$ cat src/rtl/stream_mux2_rr.sv
// -----------------------------------------------------------------------------
// stream_mux2_rr
//   Two-input stream multiplexer feeding a 2-entry output FIFO. Each buffered
//   word carries a source tag (ys) so a select-driven 1:2 demux downstream can
//   split the stream again.
//
//   Arbitration: round-robin between the two channels by default. Defining
//   the macro STREAM_MUX2_FIXED_PRI_EN selects fixed priority (channel 0 wins
//   ties) and removes the last-grant register.
//
// Ports:
//   clk    in   clock, rising edge
//   rst_n  in   synchronous active-low reset
//   d0/v0  in   channel 0 data / valid;  r0 out  channel 0 ready
//   d1/v1  in   channel 1 data / valid;  r1 out  channel 1 ready
//   y      out  head data (0 when empty)
//   ys     out  head source tag (0 when empty)
//   vy     out  output valid (buffer not empty)
//   ry     in   output ready from consumer
//   occ    out  buffer occupancy, 0..2
// -----------------------------------------------------------------------------
module stream_mux2_rr #(
  parameter int W = 8
) (
  input  logic         clk,
  input  logic         rst_n,
  input  logic [W-1:0] d0,
  input  logic         v0,
  output logic         r0,
  input  logic [W-1:0] d1,
  input  logic         v1,
  output logic         r1,
  output logic [W-1:0] y,
  output logic         ys,
  output logic         vy,
  input  logic         ry,
  output logic [1:0]   occ
);

  logic [W:0]   r_mem [2];
  logic         r_ptr_rd;
  logic         r_ptr_wr;
  logic [1:0]   r_occ;

  logic         w_full;
  logic         w_g0;
  logic         w_g1;
  logic         w_push;
  logic         w_pop;
  logic         w_vy;
  logic [W-1:0] w_din;
  logic [W:0]   w_head;

  // Ready depends only on registered occupancy; a pop at occ==2 does not
  // open a slot in the same cycle. rst_n gates readies so no handshake is
  // ever seen as accepted while reset is asserted.
  assign w_full = (r_occ == 2'd2);

`ifdef STREAM_MUX2_FIXED_PRI_EN
  assign w_g0 = rst_n & ~w_full & v0;
  assign w_g1 = rst_n & ~w_full & v1 & ~v0;
`else
  // r_last holds the channel granted most recently; on a tie the other
  // channel wins. Reset value 1 lets channel 0 win the first tie.
  logic r_last;

  assign w_g0 = rst_n & ~w_full & v0 & (~v1 | r_last);
  assign w_g1 = rst_n & ~w_full & v1 & (~v0 | ~r_last);

  always_ff @(posedge clk) begin
    if (!rst_n) begin
      r_last <= 1'b1;
    end else if (w_g0 | w_g1) begin
      r_last <= w_g1;
    end
  end
`endif

  assign w_push = w_g0 | w_g1;
  assign w_vy   = (r_occ != 2'd0);
  assign w_pop  = w_vy & ry;
  assign w_din  = w_g1 ? d1 : d0;
  assign w_head = r_mem[r_ptr_rd];

  always_ff @(posedge clk) begin
    if (!rst_n) begin
      r_mem[0] <= '0;
      r_mem[1] <= '0;
      r_ptr_rd <= 1'b0;
      r_ptr_wr <= 1'b0;
      r_occ    <= 2'd0;
    end else begin
      if (w_push) begin
        r_mem[r_ptr_wr] <= {w_g1, w_din};
        r_ptr_wr        <= ~r_ptr_wr;
      end
      if (w_pop) begin
        r_ptr_rd <= ~r_ptr_rd;
      end
      case ({w_push, w_pop})
        2'b10:   r_occ <= r_occ + 2'd1;
        2'b01:   r_occ <= r_occ - 2'd1;
        default: r_occ <= r_occ;
      endcase
    end
  end

  assign r0  = w_g0;
  assign r1  = w_g1;
  assign vy  = w_vy;
  assign y   = w_vy ? w_head[W-1:0] : '0;
  assign ys  = w_vy ? w_head[W]     : 1'b0;
  assign occ = r_occ;

endmodule

$ cat config.mk
export PLATFORM = asap7
export DESIGN_NAME = stream_mux2_rr
export DESIGN_NICKNAME = d
export VERILOG_FILES = /design/src/rtl/stream_mux2_rr.sv
export SDC_FILE = /design/constraint.sdc
export NUM_CORES = 1
export LEC_CHECK = 0
export ABC_AREA = 1
export CAP_MARGIN = 0
export CELL_PAD_IN_SITES_DETAIL_PLACEMENT = 2
export CELL_PAD_IN_SITES_GLOBAL_PLACEMENT = 2
export CORE_UTILIZATION = 35
export CORNER = WC
export CTS_CLUSTER_DIAMETER = 50
export DETAILED_ROUTE_END_ITERATION = 10
export DONT_BUFFER_PORTS = 1
export GPL_TIMING_DRIVEN = 0
export PLACE_DENSITY = 0.76
export SLEW_MARGIN = 20
export SYNTH_ARGS = -nofsm -noshare
export SYNTH_HDL_FRONTEND = slang
export SYNTH_SLANG_ARGS = --single-unit
$ cat constraint.sdc
# times in ps, capacitances in fF
create_clock -name clk -period 290 [get_ports clk]
set_input_delay 29 -clock clk [delete_from_list [all_inputs] [get_ports clk]]
set_output_delay 29 -clock clk [all_outputs]
set_load 2 [all_outputs]
; ---- After elaboration in Yosys (flattened, before gate mapping)
; Memory sizes are Yosys's and may differ from the RTL's. A register that Yosys moved wholly into a read port is not among the register bits.
; Cells that the tools add are included.
[classes]
n_addsub = 2
multipliers = 0
n_eq_ne = 3
n_lt_le_gt_ge = 0
div = 0
n_reduce_logical = 3
bitwise = 15
shifts = 0
muxes = 13
[op_table]
columns = operator, n
row1 = two-way mux 8 bit, 2
row2 = two-way mux 1 bit, 9
row3 = two-way mux 9 bit, 1
row4 = OR reduction 9 bit, 1
row5 = bitwise AND 1 bit, 6
row6 = NOT 1 bit, 6
row7 = "== test 2 bit, second input constant", 2
row8 = one-hot mux 2 bit (2 select lines), 1
row9 = nonzero test 2 bit, 2
row10 = bitwise OR 1 bit, 3
row11 = "adder 2 x 1 -> 2 bit, second input constant", 1
row12 = "== test 2 x 1 -> 1 bit, second input constant", 1
row13 = "subtractor 2 x 1 -> 2 bit, second input constant", 1
[totals]
romBits = 0
reg_bits = 5
latch_bits = 0
in_bits = 21
ram_bits = 18
output_inout_bits = 14
memories = 1
[memory_table]
columns = name, words, word_bits, rd, rd_clocked_by_memory_dff, write_ports, line
row1 = r_mem, 2, 9, 1, 1, 2, 40  ; logic [W:0] r_mem [2];

; ---- Longest topological paths before layout
; Gate-level depths: netlist of the first run.
[logic_depth]
depth_word = 11
mapped_depth = 7

; ---- Worst setup path after synthesis of the first run
; No wires, ideal clock.
[synth_timing]
path_type = reg2reg
startpoint = reg r_occ[1] (netlist: occ[1])
endpoint = mem r_mem[1][0] (netlist name)
setup_time_ps = 29.9
path_stages_with_launch = 7
t_arrival_ps = 317.2
setup_slack_ps = -57.1
period_less_slack_ps = 347.1
path_buffers = 0
path_cell_list = DFFHQNx1 INVx4 AOI21x1 OAI21x1 NOR2x2 NAND2x1 OAI21x1
[synth_lines]
columns = item, line
row1 = from (decl), 43  ; logic [1:0] r_occ;
row2 = from (signal assigned), 101  ; 2'b10: r_occ <= r_occ + 2'd1;
row3 = from (signal assigned), 102  ; 2'b01: r_occ <= r_occ - 2'd1;
row4 = from (signal assigned), 103  ; default: r_occ <= r_occ;
row5 = to (decl), 40

; ---- Worst setup path after layout of the first run
[layout_timing]
startpoint = reg r_occ[1] (netlist: occ[1])
endpoint = out ys
[layout_via]
elab_chain_len = 2
[layout_rtl]
columns = item, line
row1 = nonzero test 2 bit, 80  ; assign w_vy = (r_occ != 2'd0);
row2 = via vy, 35  ; output logic vy,
row3 = two-way mux 1 bit, 112  ; assign ys = w_vy ? w_head[W] : 1'b0;
row4 = to (decl), 34  ; output logic ys,
; The timed path passes the listed nets, and every way through them passes these cells.

==> results.toml, run 1 <==
[cts]
tritoncts = "done"
clk_latency_ps = 73
clk_pin_slew_worst_paths_ps = 61
numCtsBuffers = 3
clock_path_buffers = 2
clock_sinks = 24
h-tree-depth = 1
root_buffer = "BUFx2"

[floorplanning]
rows = 27
dieArea_um2 = 89.3
die_x_um = 9.45
fp.dieH_um = 9.45
pin_count = 35
core_area_um2 = 53.9
start_util = 0.360

[setup_path]
r2r-start = "occ[1]$_SDFFE_PN0P_"
critical_path_class = "flop to output port"
r2r-end = "r_mem[0][2]$_SDFFCE_PN0P_"
crit_required_ps = 261
r2r_cells = 7
cp-start-kind = "flop"
end_kind = "output port"
cp_max_fo = 9
cp.arrival_ps = 342
rrSetupSlack_ps = -76

[hold_path]
hp-class = "input pin to flop"
worstHoldStart = "ry"
hold_depth = 4

[route]
drtIter0Drc = 25
wl_m4_um = 26
dr_wl_m3_um = 243
ant_nets = 0
drc = 0
drt-vias-per-instance = 5.73
wl_per_cell_um = 1.91
num_vias = 1399
wl_m2_um = 177
postRouteWirelength_um = 465
dr.pass1.iters = 2

[yosys]
synth.distinct_cells = 22
seq_area_frac_synth = 0.360
syn_inst = 149
ys_warn_count = 1
synth_top_area_frac = 0.360
postSynthAreaPerCell_um2 = 0.130
synthTopCellsByArea = "DFFHQNx1 (36%), OAI21x1 (17%), NAND2x1 (12%), AOI21x1 (9.6%), AO21x1 (5.4%)"
syn_nets = 170
ys_ff_latch = 24
yosys.area.top_type = "DFFHQNx1"
syn-cell-area_um2 = 19.4

[sta]
setup_viol = 35
relSlewSlack = 0.665
fin_skew_ps = 6.60
fin_crit_sh = 1.28
rsz0062_at_grt = "yes"
postLayoutSetupSlackWorst_ps = -81.0
whs_ps = 4.37
period_minus_slack_ps = 371
worst_slew_pin_slew_ps = 107
max_freq_mhz = 2700
hold_viol = 0
final_max_slew_viol_count = 0

[grt]
grt_use_m4 = 0.0176
grt_util_all_layers = 0.0661
grt_busiest_layer = "M3"
grt_max_degree = 13
grt_overflow = 0
grt_pass1_vias = 1477
m3_usage = 0.141
grt_pass1_wl_um = 729
m2_usage = 0.138

[run_status]
violations = "negative setup slack"
status = "finished with violations"

[cells_and_area]
fin_cells = 244
fin_nets = 213
mostFrequentLayoutCell = "OAI21x1"
final_area_um2 = 25.3
synthToLayoutAreaGrowth_pct = 30.3
drive_above_1_share = 0.353
n_antenna_cell = 0
final_cell_mix = "OAI21x1 (29), BUFx2 (28), NAND2x1 (25)"

[placed_design]
io_buffers = 0
postPlaceCellArea_um2 = 21.2
dp_hpwl_um = 304
placedCellCount = 203
place_ws_ps = -88.2
gp_congestion = 0.482

[power]
total_power_mw = 0.196
power.density_nw_per_um2 = 7740
p_leak_nw = 311
irDropWorstVdd_mv = 1.55

[job]
max-cap-violations = 0
[cells by family after synthesis]
family,after synthesis,synth area share
flops,24,0.360
compound gates,62,0.358
buf+inv,24,0.0840
simple gates,38,0.190
xor+xnor,1,0.00825
[critical path, stage by stage, from the launching register on]
cell and delay (ps):
DFFHQNx1 95, BUFx3 38, NAND2x2 35, INVx4 28, AO21x1 40, AOI21x1 31
[stage by stage]
stage | util | setup TNS [ps]
3_5_place_dp | 0.393 | -1923
2_1_floorplan | - | -1048
4_1_cts | 0.454 | -2419
6_report | 0.470 | -2327
5_1_grt | 0.470 | -2803
3_3_place_gp | 0.393 | -1783
[report_power, final]
part	leakage [nW]	internal [mW]	switching, mW
registers	65.1	0.0876	0.00603
clock network	2.83	0.00842	0.0224
logic	243	0.0315	0.0396
total	311	0.128	0.0681
[cell usage after synthesis (all sizes together)]
master	number
NAND2	30
OAI21	29
DFFHQN	24
INV	19
AOI21	16
AO21	12
NOR2	6
BUF	5
OA21	2
OAI22	2
AND2	1
AO221	1
NAND3	1
XOR2	1
[flip-flops by register name, indices dropped and copies added (netlist names), named ones only]
register  cells
r_mem        18
occ           2
r_last        1
r_ptr_rd      1
r_ptr_wr      1
[repair_timing]
| action | 4_1_cts | 5_1_grt |
|---|---|---|
| resized for setup | 16 | 11 |
| hold buffers | 19 | 1 |
| setup buffers | 12 | 6 |
| cloned | 1 | 0 |
| setup endpoints to repair | 35 | 35 |
| hold endpoints to repair | 21 | 1 |
| pin swaps | 11 | 18 |
[worst max path at each step]
stage,startpoint,end,cells after the start
detailed placement,occ[1]$_SDFFE_PN0P_,r_mem[0][0]$_SDFFCE_PN0P_,6
global route,occ[1]$_SDFFE_PN0P_,y[7],5
finish,occ[1]$_SDFFE_PN0P_,ys,5
floorplan,occ[1]$_SDFFE_PN0P_,r_mem[1][0]$_SDFFCE_PN0P_,7
CTS,occ[1]$_SDFFE_PN0P_,r_mem[0][3]$_SDFFCE_PN0P_,9
global placement,occ[1]$_SDFFE_PN0P_,r_mem[0][0]$_SDFFCE_PN0P_,6
[metal layers]
metal / vias to the layer above / share of wire
M7: - / 0
M6: 0 / 0
M5: 0 / 0.039
M4: 18 / 0.056
M3: 58 / 0.52
M2: 751 / 0.38
M1: 572 / -
[area by class of cell]
class / count / area [um2]
Sequential cell: 24 / 7.00
Fill cell: 342 / 28.6
Multi-Input combinational cell: 101 / 11.0
Timing Repair Buffer: 38 / 3.60
Tap cell: 54 / 1.57
Clock buffer: 3 / 0.219
Buffer: 5 / 0.787
Inverter: 19 / 1.17
Power figures use the tool's default switching activity.
==> run 2, diff against run 1 <==
--- a/config.mk
+++ b/config.mk
@@ -15,7 +15,7 @@
 export DETAILED_ROUTE_END_ITERATION = 10
 export DONT_BUFFER_PORTS = 1
 export GPL_TIMING_DRIVEN = 0
-export PLACE_DENSITY = 0.76
+export PLACE_DENSITY_LB_ADDON = 0.1
 export SLEW_MARGIN = 20
 export SYNTH_ARGS = -nofsm -noshare
 export SYNTH_HDL_FRONTEND = slang
==> run 2 against run 1 <==
  * The flow still finishes with violations (negative setup slack)
  * Clock-buffer cell count did not move
  * Die area did not move
  * First-iteration DRC count fell by 84%
  * Flip-flop and latch count did not move
  * Setup slack got worse by 15 ps
  * Combinational power fell by 2%
  * Critical path type unchanged
  * Largest power group unchanged
  * Highest routed layer unchanged
==> results.toml, run 2 (synthesis gave the netlist of run 1 again) <==
[sta]
whs_ps = 5.04
fin_skew_ps = 8.82
period_minus_slack_ps = 386
setup_tns_ps = -2652
setup_viol = 35
final_max_slew_viol_count = 0
worst_slew_pin_slew_ps = 108
rsz0062_at_grt = "yes"
max_freq_mhz = 2590
relSlewSlack = 0.664
fin_crit_sh = 1.33
postLayoutSetupSlackWorst_ps = -96.4
hold_viol = 0

[cts]
clock_path_buffers = 2
numCtsBuffers = 3
clk_latency_ps = 76
clock_sinks = 24
clk_pin_slew_worst_paths_ps = 65
h-tree-depth = 1
tritoncts = "done"
root_buffer = "BUFx2"

[floorplanning]
rows = 27
start_util = 0.360
die_x_um = 9.45
fp.dieH_um = 9.45
dieArea_um2 = 89.3
core_area_um2 = 53.9
pin_count = 35

[setup_path]
cp_cell_sequence = "INVx4 > AOI21x1 > NAND2x2 > BUFx12f > INVx5"
rrSetupSlack_ps = -87
critical_path_class = "flop to output port"
cp.arrival_ps = 357
max_stage_delay_ps = 123
crit_required_ps = 261
startpoint = "occ[1]$_SDFFE_PN0P_"
r2r-end = "r_mem[1][2]$_SDFFCE_PN0P_"
r2r-start = "occ[1]$_SDFFE_PN0P_"
cp_slowest_cell = "DFFHQNx1"
end_kind = "output port"
r2r_cells = 8
cp-start-kind = "flop"
cp_max_fo = 5

[grt]
grt_pass1_wl_um = 718
grt_pass1_vias = 1540
grt_max_degree = 15
grt_overflow = 0
grt_util_all_layers = 0.0646

[placed_design]
postPlaceCellArea_um2 = 21.2
io_buffers = 0
dp_hpwl_um = 308
place_ws_ps = -90.3
gp_congestion = 0.525
placedCellCount = 203

[route]
drc = 0
wl_m2_um = 164
drtIter0Drc = 4
num_vias = 1394
dr_wl_m3_um = 247
ant_nets = 0
drt-vias-per-instance = 5.71
postRouteWirelength_um = 455
wl_per_cell_um = 1.86
dr.pass1.iters = 3
wl_m4_um = 21

[cells_and_area]
final_cell_mix = "BUFx2 (31), OAI21x1 (29), DFFHQNx1 (24)"
multiInputGateArea_um2 = 11.3
fin_util = 0.470
synthToLayoutAreaGrowth_pct = 30.5
top_register = "r_mem"
largest_register_ffs = 18
n_antenna_cell = 0
fin_cells = 244
drive_above_1_share = 0.379
layout.area.seq_um2 = 7.00
final_area_um2 = 25.4
fin_nets = 212
mostFrequentLayoutCell = "BUFx2"
fillCellCount = 350

[job]
max-cap-violations = 0

[power]
power.density_nw_per_um2 = 7830
p_leak_nw = 306
total_power_mw = 0.199
irDropWorstVdd_mv = 1.78

[hold_path]
worstHoldEndpoint = "r_last$_SDFFE_PN1P_"
hold_depth = 3
worstHoldStart = "rst_n"
hp-class = "input pin to flop"

[run_status]
violations = "negative setup slack"
status = "finished with violations"
==> run 2: changes by cell type in the layout (fill, tap and decap cells not counted), moves of 3 or more <==
cell     previous run  this run
NAND2x2             5        11
BUFx2              28        31
BUFx3               7         3
NAND2x1            25        19
==> run 2: routing by layer <==
layer / up-vias / track usage / share of wire
M1: 571 / - / -
M2: 756 / 0.123 / 0.36
M3: 41 / 0.147 / 0.54
M4: 26 / 0.0162 / 0.046
M5: 0 / 0.0251 / 0.048
M6: 0 / 0 / 0
M7: - / 0 / 0
==> run 2: worst max-delay path: cells and delay by family, from the launching register on <==
family                 cells  cell delay [ps]
buffers and inverters      3               78
and+or+nand+nor            1               45
DFF                        1              123
AOI/OAI and AO/OA          1               35
==> run 2: worst max-delay path by stage <==
stage,to,cells after the start
3_3_place_gp,r_mem[0][2]$_SDFFCE_PN0P_,6
4_1_cts,y[7],4
5_1_grt,y[6],4
6_report,r1,5
3_5_place_dp,r_mem[0][2]$_SDFFCE_PN0P_,6
2_1_floorplan,r_mem[1][0]$_SDFFCE_PN0P_,7
==> run 2: area by class of cell <==
cell class                      count  share of cell area
Inverter                           19              0.0443
Clock inverter                      1             0.00287
Sequential cell                    24               0.276
Multi-Input combinational cell    101               0.444
Buffer                              5              0.0310
Tap cell                           54              0.0621
Timing Repair Buffer               37               0.131
Clock buffer                        3             0.00862
==> run 2: what timing repair did <==
action	4_1_cts	5_1_grt
pin swaps	11	7
endpoints found under the setup margin	35	36
hold endpoints to repair	21	0
hold buffers	21	0
setup buffers	11	3
cloned	0	2
gates resized for setup	18	11
==> run 2: where the power goes <==
part / internal (mW) / switching, mW
combinational: 0.0299 / 0.0398
sequential: 0.0877 / 0.00642
clock: 0.00968 / 0.0248
==> run 3, diff against run 2 <==
--- a/config.mk
+++ b/config.mk
@@ -6,16 +6,16 @@
 export NUM_CORES = 1
 export LEC_CHECK = 0
 export ABC_AREA = 1
+export BUFFER_PORTS_ARGS = -buffer_cell BUFx2_ASAP7_75t_R
 export CAP_MARGIN = 0
 export CELL_PAD_IN_SITES_DETAIL_PLACEMENT = 2
 export CELL_PAD_IN_SITES_GLOBAL_PLACEMENT = 2
-export CORE_UTILIZATION = 35
+export CORE_UTILIZATION = 31
 export CORNER = WC
-export CTS_CLUSTER_DIAMETER = 50
 export DETAILED_ROUTE_END_ITERATION = 10
-export DONT_BUFFER_PORTS = 1
 export GPL_TIMING_DRIVEN = 0
 export PLACE_DENSITY_LB_ADDON = 0.1
+export RECOVER_POWER = 25
 export SLEW_MARGIN = 20
 export SYNTH_ARGS = -nofsm -noshare
 export SYNTH_HDL_FRONTEND = slang
==> run 3 against run 2 <==
  * The flow still finishes with violations (negative setup slack)
  * Non-clock buffer count rose by 17
  * Worst hold slack got worse by 2.7 ps
  * Largest cell class unchanged
  * Critical path depth rose by 2
  * Flip-flop and latch count did not move
  * Clock power rose by 7.8%
  * Setup slack improved by 1.6 ps
  * Clock-buffer cell count rose by 1
  * Sequential power fell by 0.5%
  * Via count rose by 6.2%
==> results.toml, run 3 (synthesis gave the netlist of run 1 again) <==
[sta]
postLayoutSetupSlackWorst_ps = -94.8
period_minus_slack_ps = 385
max_freq_mhz = 2600
fin_crit_sh = 1.33
relSlewSlack = 0.701
rsz0062_at_grt = "yes"
worst_slew_pin_slew_ps = 95.6
fin_skew_ps = 7.24
hold_viol = 0
final_max_slew_viol_count = 0
whs_ps = 2.36
setup_viol = 38

[power]
p_clk_frac = 0.178
combPwrFrac = 0.373
p_leak_nw = 357
irDropWorstVdd_mv = 1.89
power.density_nw_per_um2 = 7800
p_switching_mw = 0.0711
pwr-share-seq = 0.448
internal-power_mw = 0.137
total_power_mw = 0.209
swShare = 0.340

[setup_path]
max_stage_delay_ps = 101
critical_path_class = "flop to output port"
r2r-end = "r_mem[0][8]$_SDFFCE_PN0P_"
cp_max_fo = 3
cp_slowest_cell = "DFFHQNx1"
rrSetupSlack_ps = -93
crit_required_ps = 261
r2r_cells = 8
startpoint = "occ[1]$_SDFFE_PN0P_"
r2r-start = "occ[1]$_SDFFE_PN0P_"
worst-path-buf-inv = 5
cp_cell_sequence = "BUFx3 > INVx4 > AOI21x1 > NAND2x2 > BUFx12f > INVx3 > BUFx6f"
cp_top_family = "buffers and inverters"
end_kind = "output port"
cp-start-kind = "flop"
cp.arrival_ps = 356
crit_cells = 7
endpoint = "r1"

[cts]
clk_latency_ps = 74
root_buffer = "BUFx2"
clk_pin_slew_worst_paths_ps = 66
clock_path_buffers = 2
numCtsBuffers = 3
tritoncts = "done"
h-tree-depth = 1
clock_sinks = 24

[route]
drc = 0
dr.pass1.iters = 2
wl_m4_um = 18
ant_nets = 0
postRouteWirelength_um = 453
drt-vias-per-instance = 5.56
drtIter0Drc = 24
dr_wl_m3_um = 233
wl_per_cell_um = 1.70
num_vias = 1480
wl_m2_um = 181

[cells_and_area]
final_cell_mix = "BUFx2 (32), OAI21x1 (29), NAND2x1 (26)"
synthToLayoutAreaGrowth_pct = 37.9
fillCellCount = 404
multiInputGateArea_um2 = 10.9
n_antenna_cell = 0
mostFrequentLayoutCell = "BUFx2"
largest_register_ffs = 18
layout.area.seq_um2 = 7.00
fin_nets = 230
drive_above_1_share = 0.399
top_register = "r_mem"

[floorplanning]
core_area_um2 = 61.7
pin_count = 35
dieArea_um2 = 98.3
die_x_um = 9.92
rows = 29
fp.dieH_um = 9.92
start_util = 0.315

[job]
max-cap-violations = 0

[run_status]
status = "finished with violations"
violations = "negative setup slack"

[placed_design]
gp_congestion = 0.516
dp_hpwl_um = 331
io_buffers = 34

[grt]
grt_pass1_vias = 1621
grt_overflow = 0
grt_pass1_wl_um = 754
grt_max_degree = 14
grt_util_all_layers = 0.0603

[hold_path]
hp-class = "input pin to flop"
[run 3: how the worst min path moves through the flow]
stage / to / slack (ps) / start / cells after the start
finish: r_mem[1][6]$_SDFFCE_PN0P_ / 2 / d1[6] / 5
global route: r_mem[1][7]$_SDFFCE_PN0P_ / 0.8 / d1[7] / 5
CTS: r_mem[1][6]$_SDFFCE_PN0P_ / 0.8 / d1[6] / 5
detailed placement: r_mem[1][3]$_SDFFCE_PN0P_ / 75 / r_mem[1][3]$_SDFFCE_PN0P_ / 1
global placement: r_mem[1][3]$_SDFFCE_PN0P_ / 75 / r_mem[1][3]$_SDFFCE_PN0P_ / 1
floorplan: occ[0]$_SDFFE_PN0P_ / 44 / rst_n / 2
[run 3: worst min-delay path, cell delays in order]
cell and delay (ps):
BUFx2 23, INVx1 13, OAI21x1 16, NAND2x1 16
OAI21x1 11
[run 3: layout make-up]
| cell class | count | share of cell area |
|---|---|---|
| Buffer | 5 | 0.0294 |
| Clock buffer | 4 | 0.0125 |
| Inverter | 19 | 0.0430 |
| Multi-Input combinational cell | 101 | 0.405 |
| Sequential cell | 24 | 0.261 |
| Tap cell | 58 | 0.0631 |
| Timing Repair Buffer | 54 | 0.183 |
| Timing Repair inverter | 1 | 0.00218 |
[run 3: repair_timing]
| item | in CTS | in global routing |
|---|---|---|
| endpoints found under the hold margin | 2 | 0 |
| hold buffers | 2 | 0 |
| cloned | 1 | 0 |
| resized for setup | 27 | 14 |
| setup endpoints to repair | 35 | 38 |
| setup buffers | 15 | 4 |
| pin swaps | 8 | 6 |
[run 3: power groups by stage]
stage	clock [mW]	sequential [mW]	combinational (mW)
finish	0.0372	0.0937	0.0780
global placement	0	0.0973	0.0623
floorplan	0	0.0968	0.0486
CTS	0.0381	0.0938	0.0739
detailed placement	0	0.0976	0.0633
global route	0.0399	0.0943	0.0824
[run 3: routing by layer]
metal | part of all wire | vias to the layer above | global-route usage
M1 | - | 607 | -
M2 | 0.40 | 804 | 0.124
M3 | 0.51 | 44 | 0.134
M4 | 0.040 | 25 | 0.0141
M5 | 0.042 | 0 | 0.0186
M6 | 0 | 0 | 0
M7 | 0 | - | 0
[run 3: stage by stage]
stage | area [um2] | worst slack [ps] | utilization | cells | TNS, ps
floorplan | 19.6 | -53.8 | - | 149 | -1048
global placement | 23.8 | -78.3 | 0.385 | 241 | -1930
detailed placement | 23.8 | -86.3 | 0.385 | 241 | -2057
CTS | 26.1 | -92.2 | 0.423 | 263 | -2881
global route | 26.8 | -112 | 0.434 | 266 | -3610
finish | 26.8 | -94.8 | 0.434 | 266 | -2936
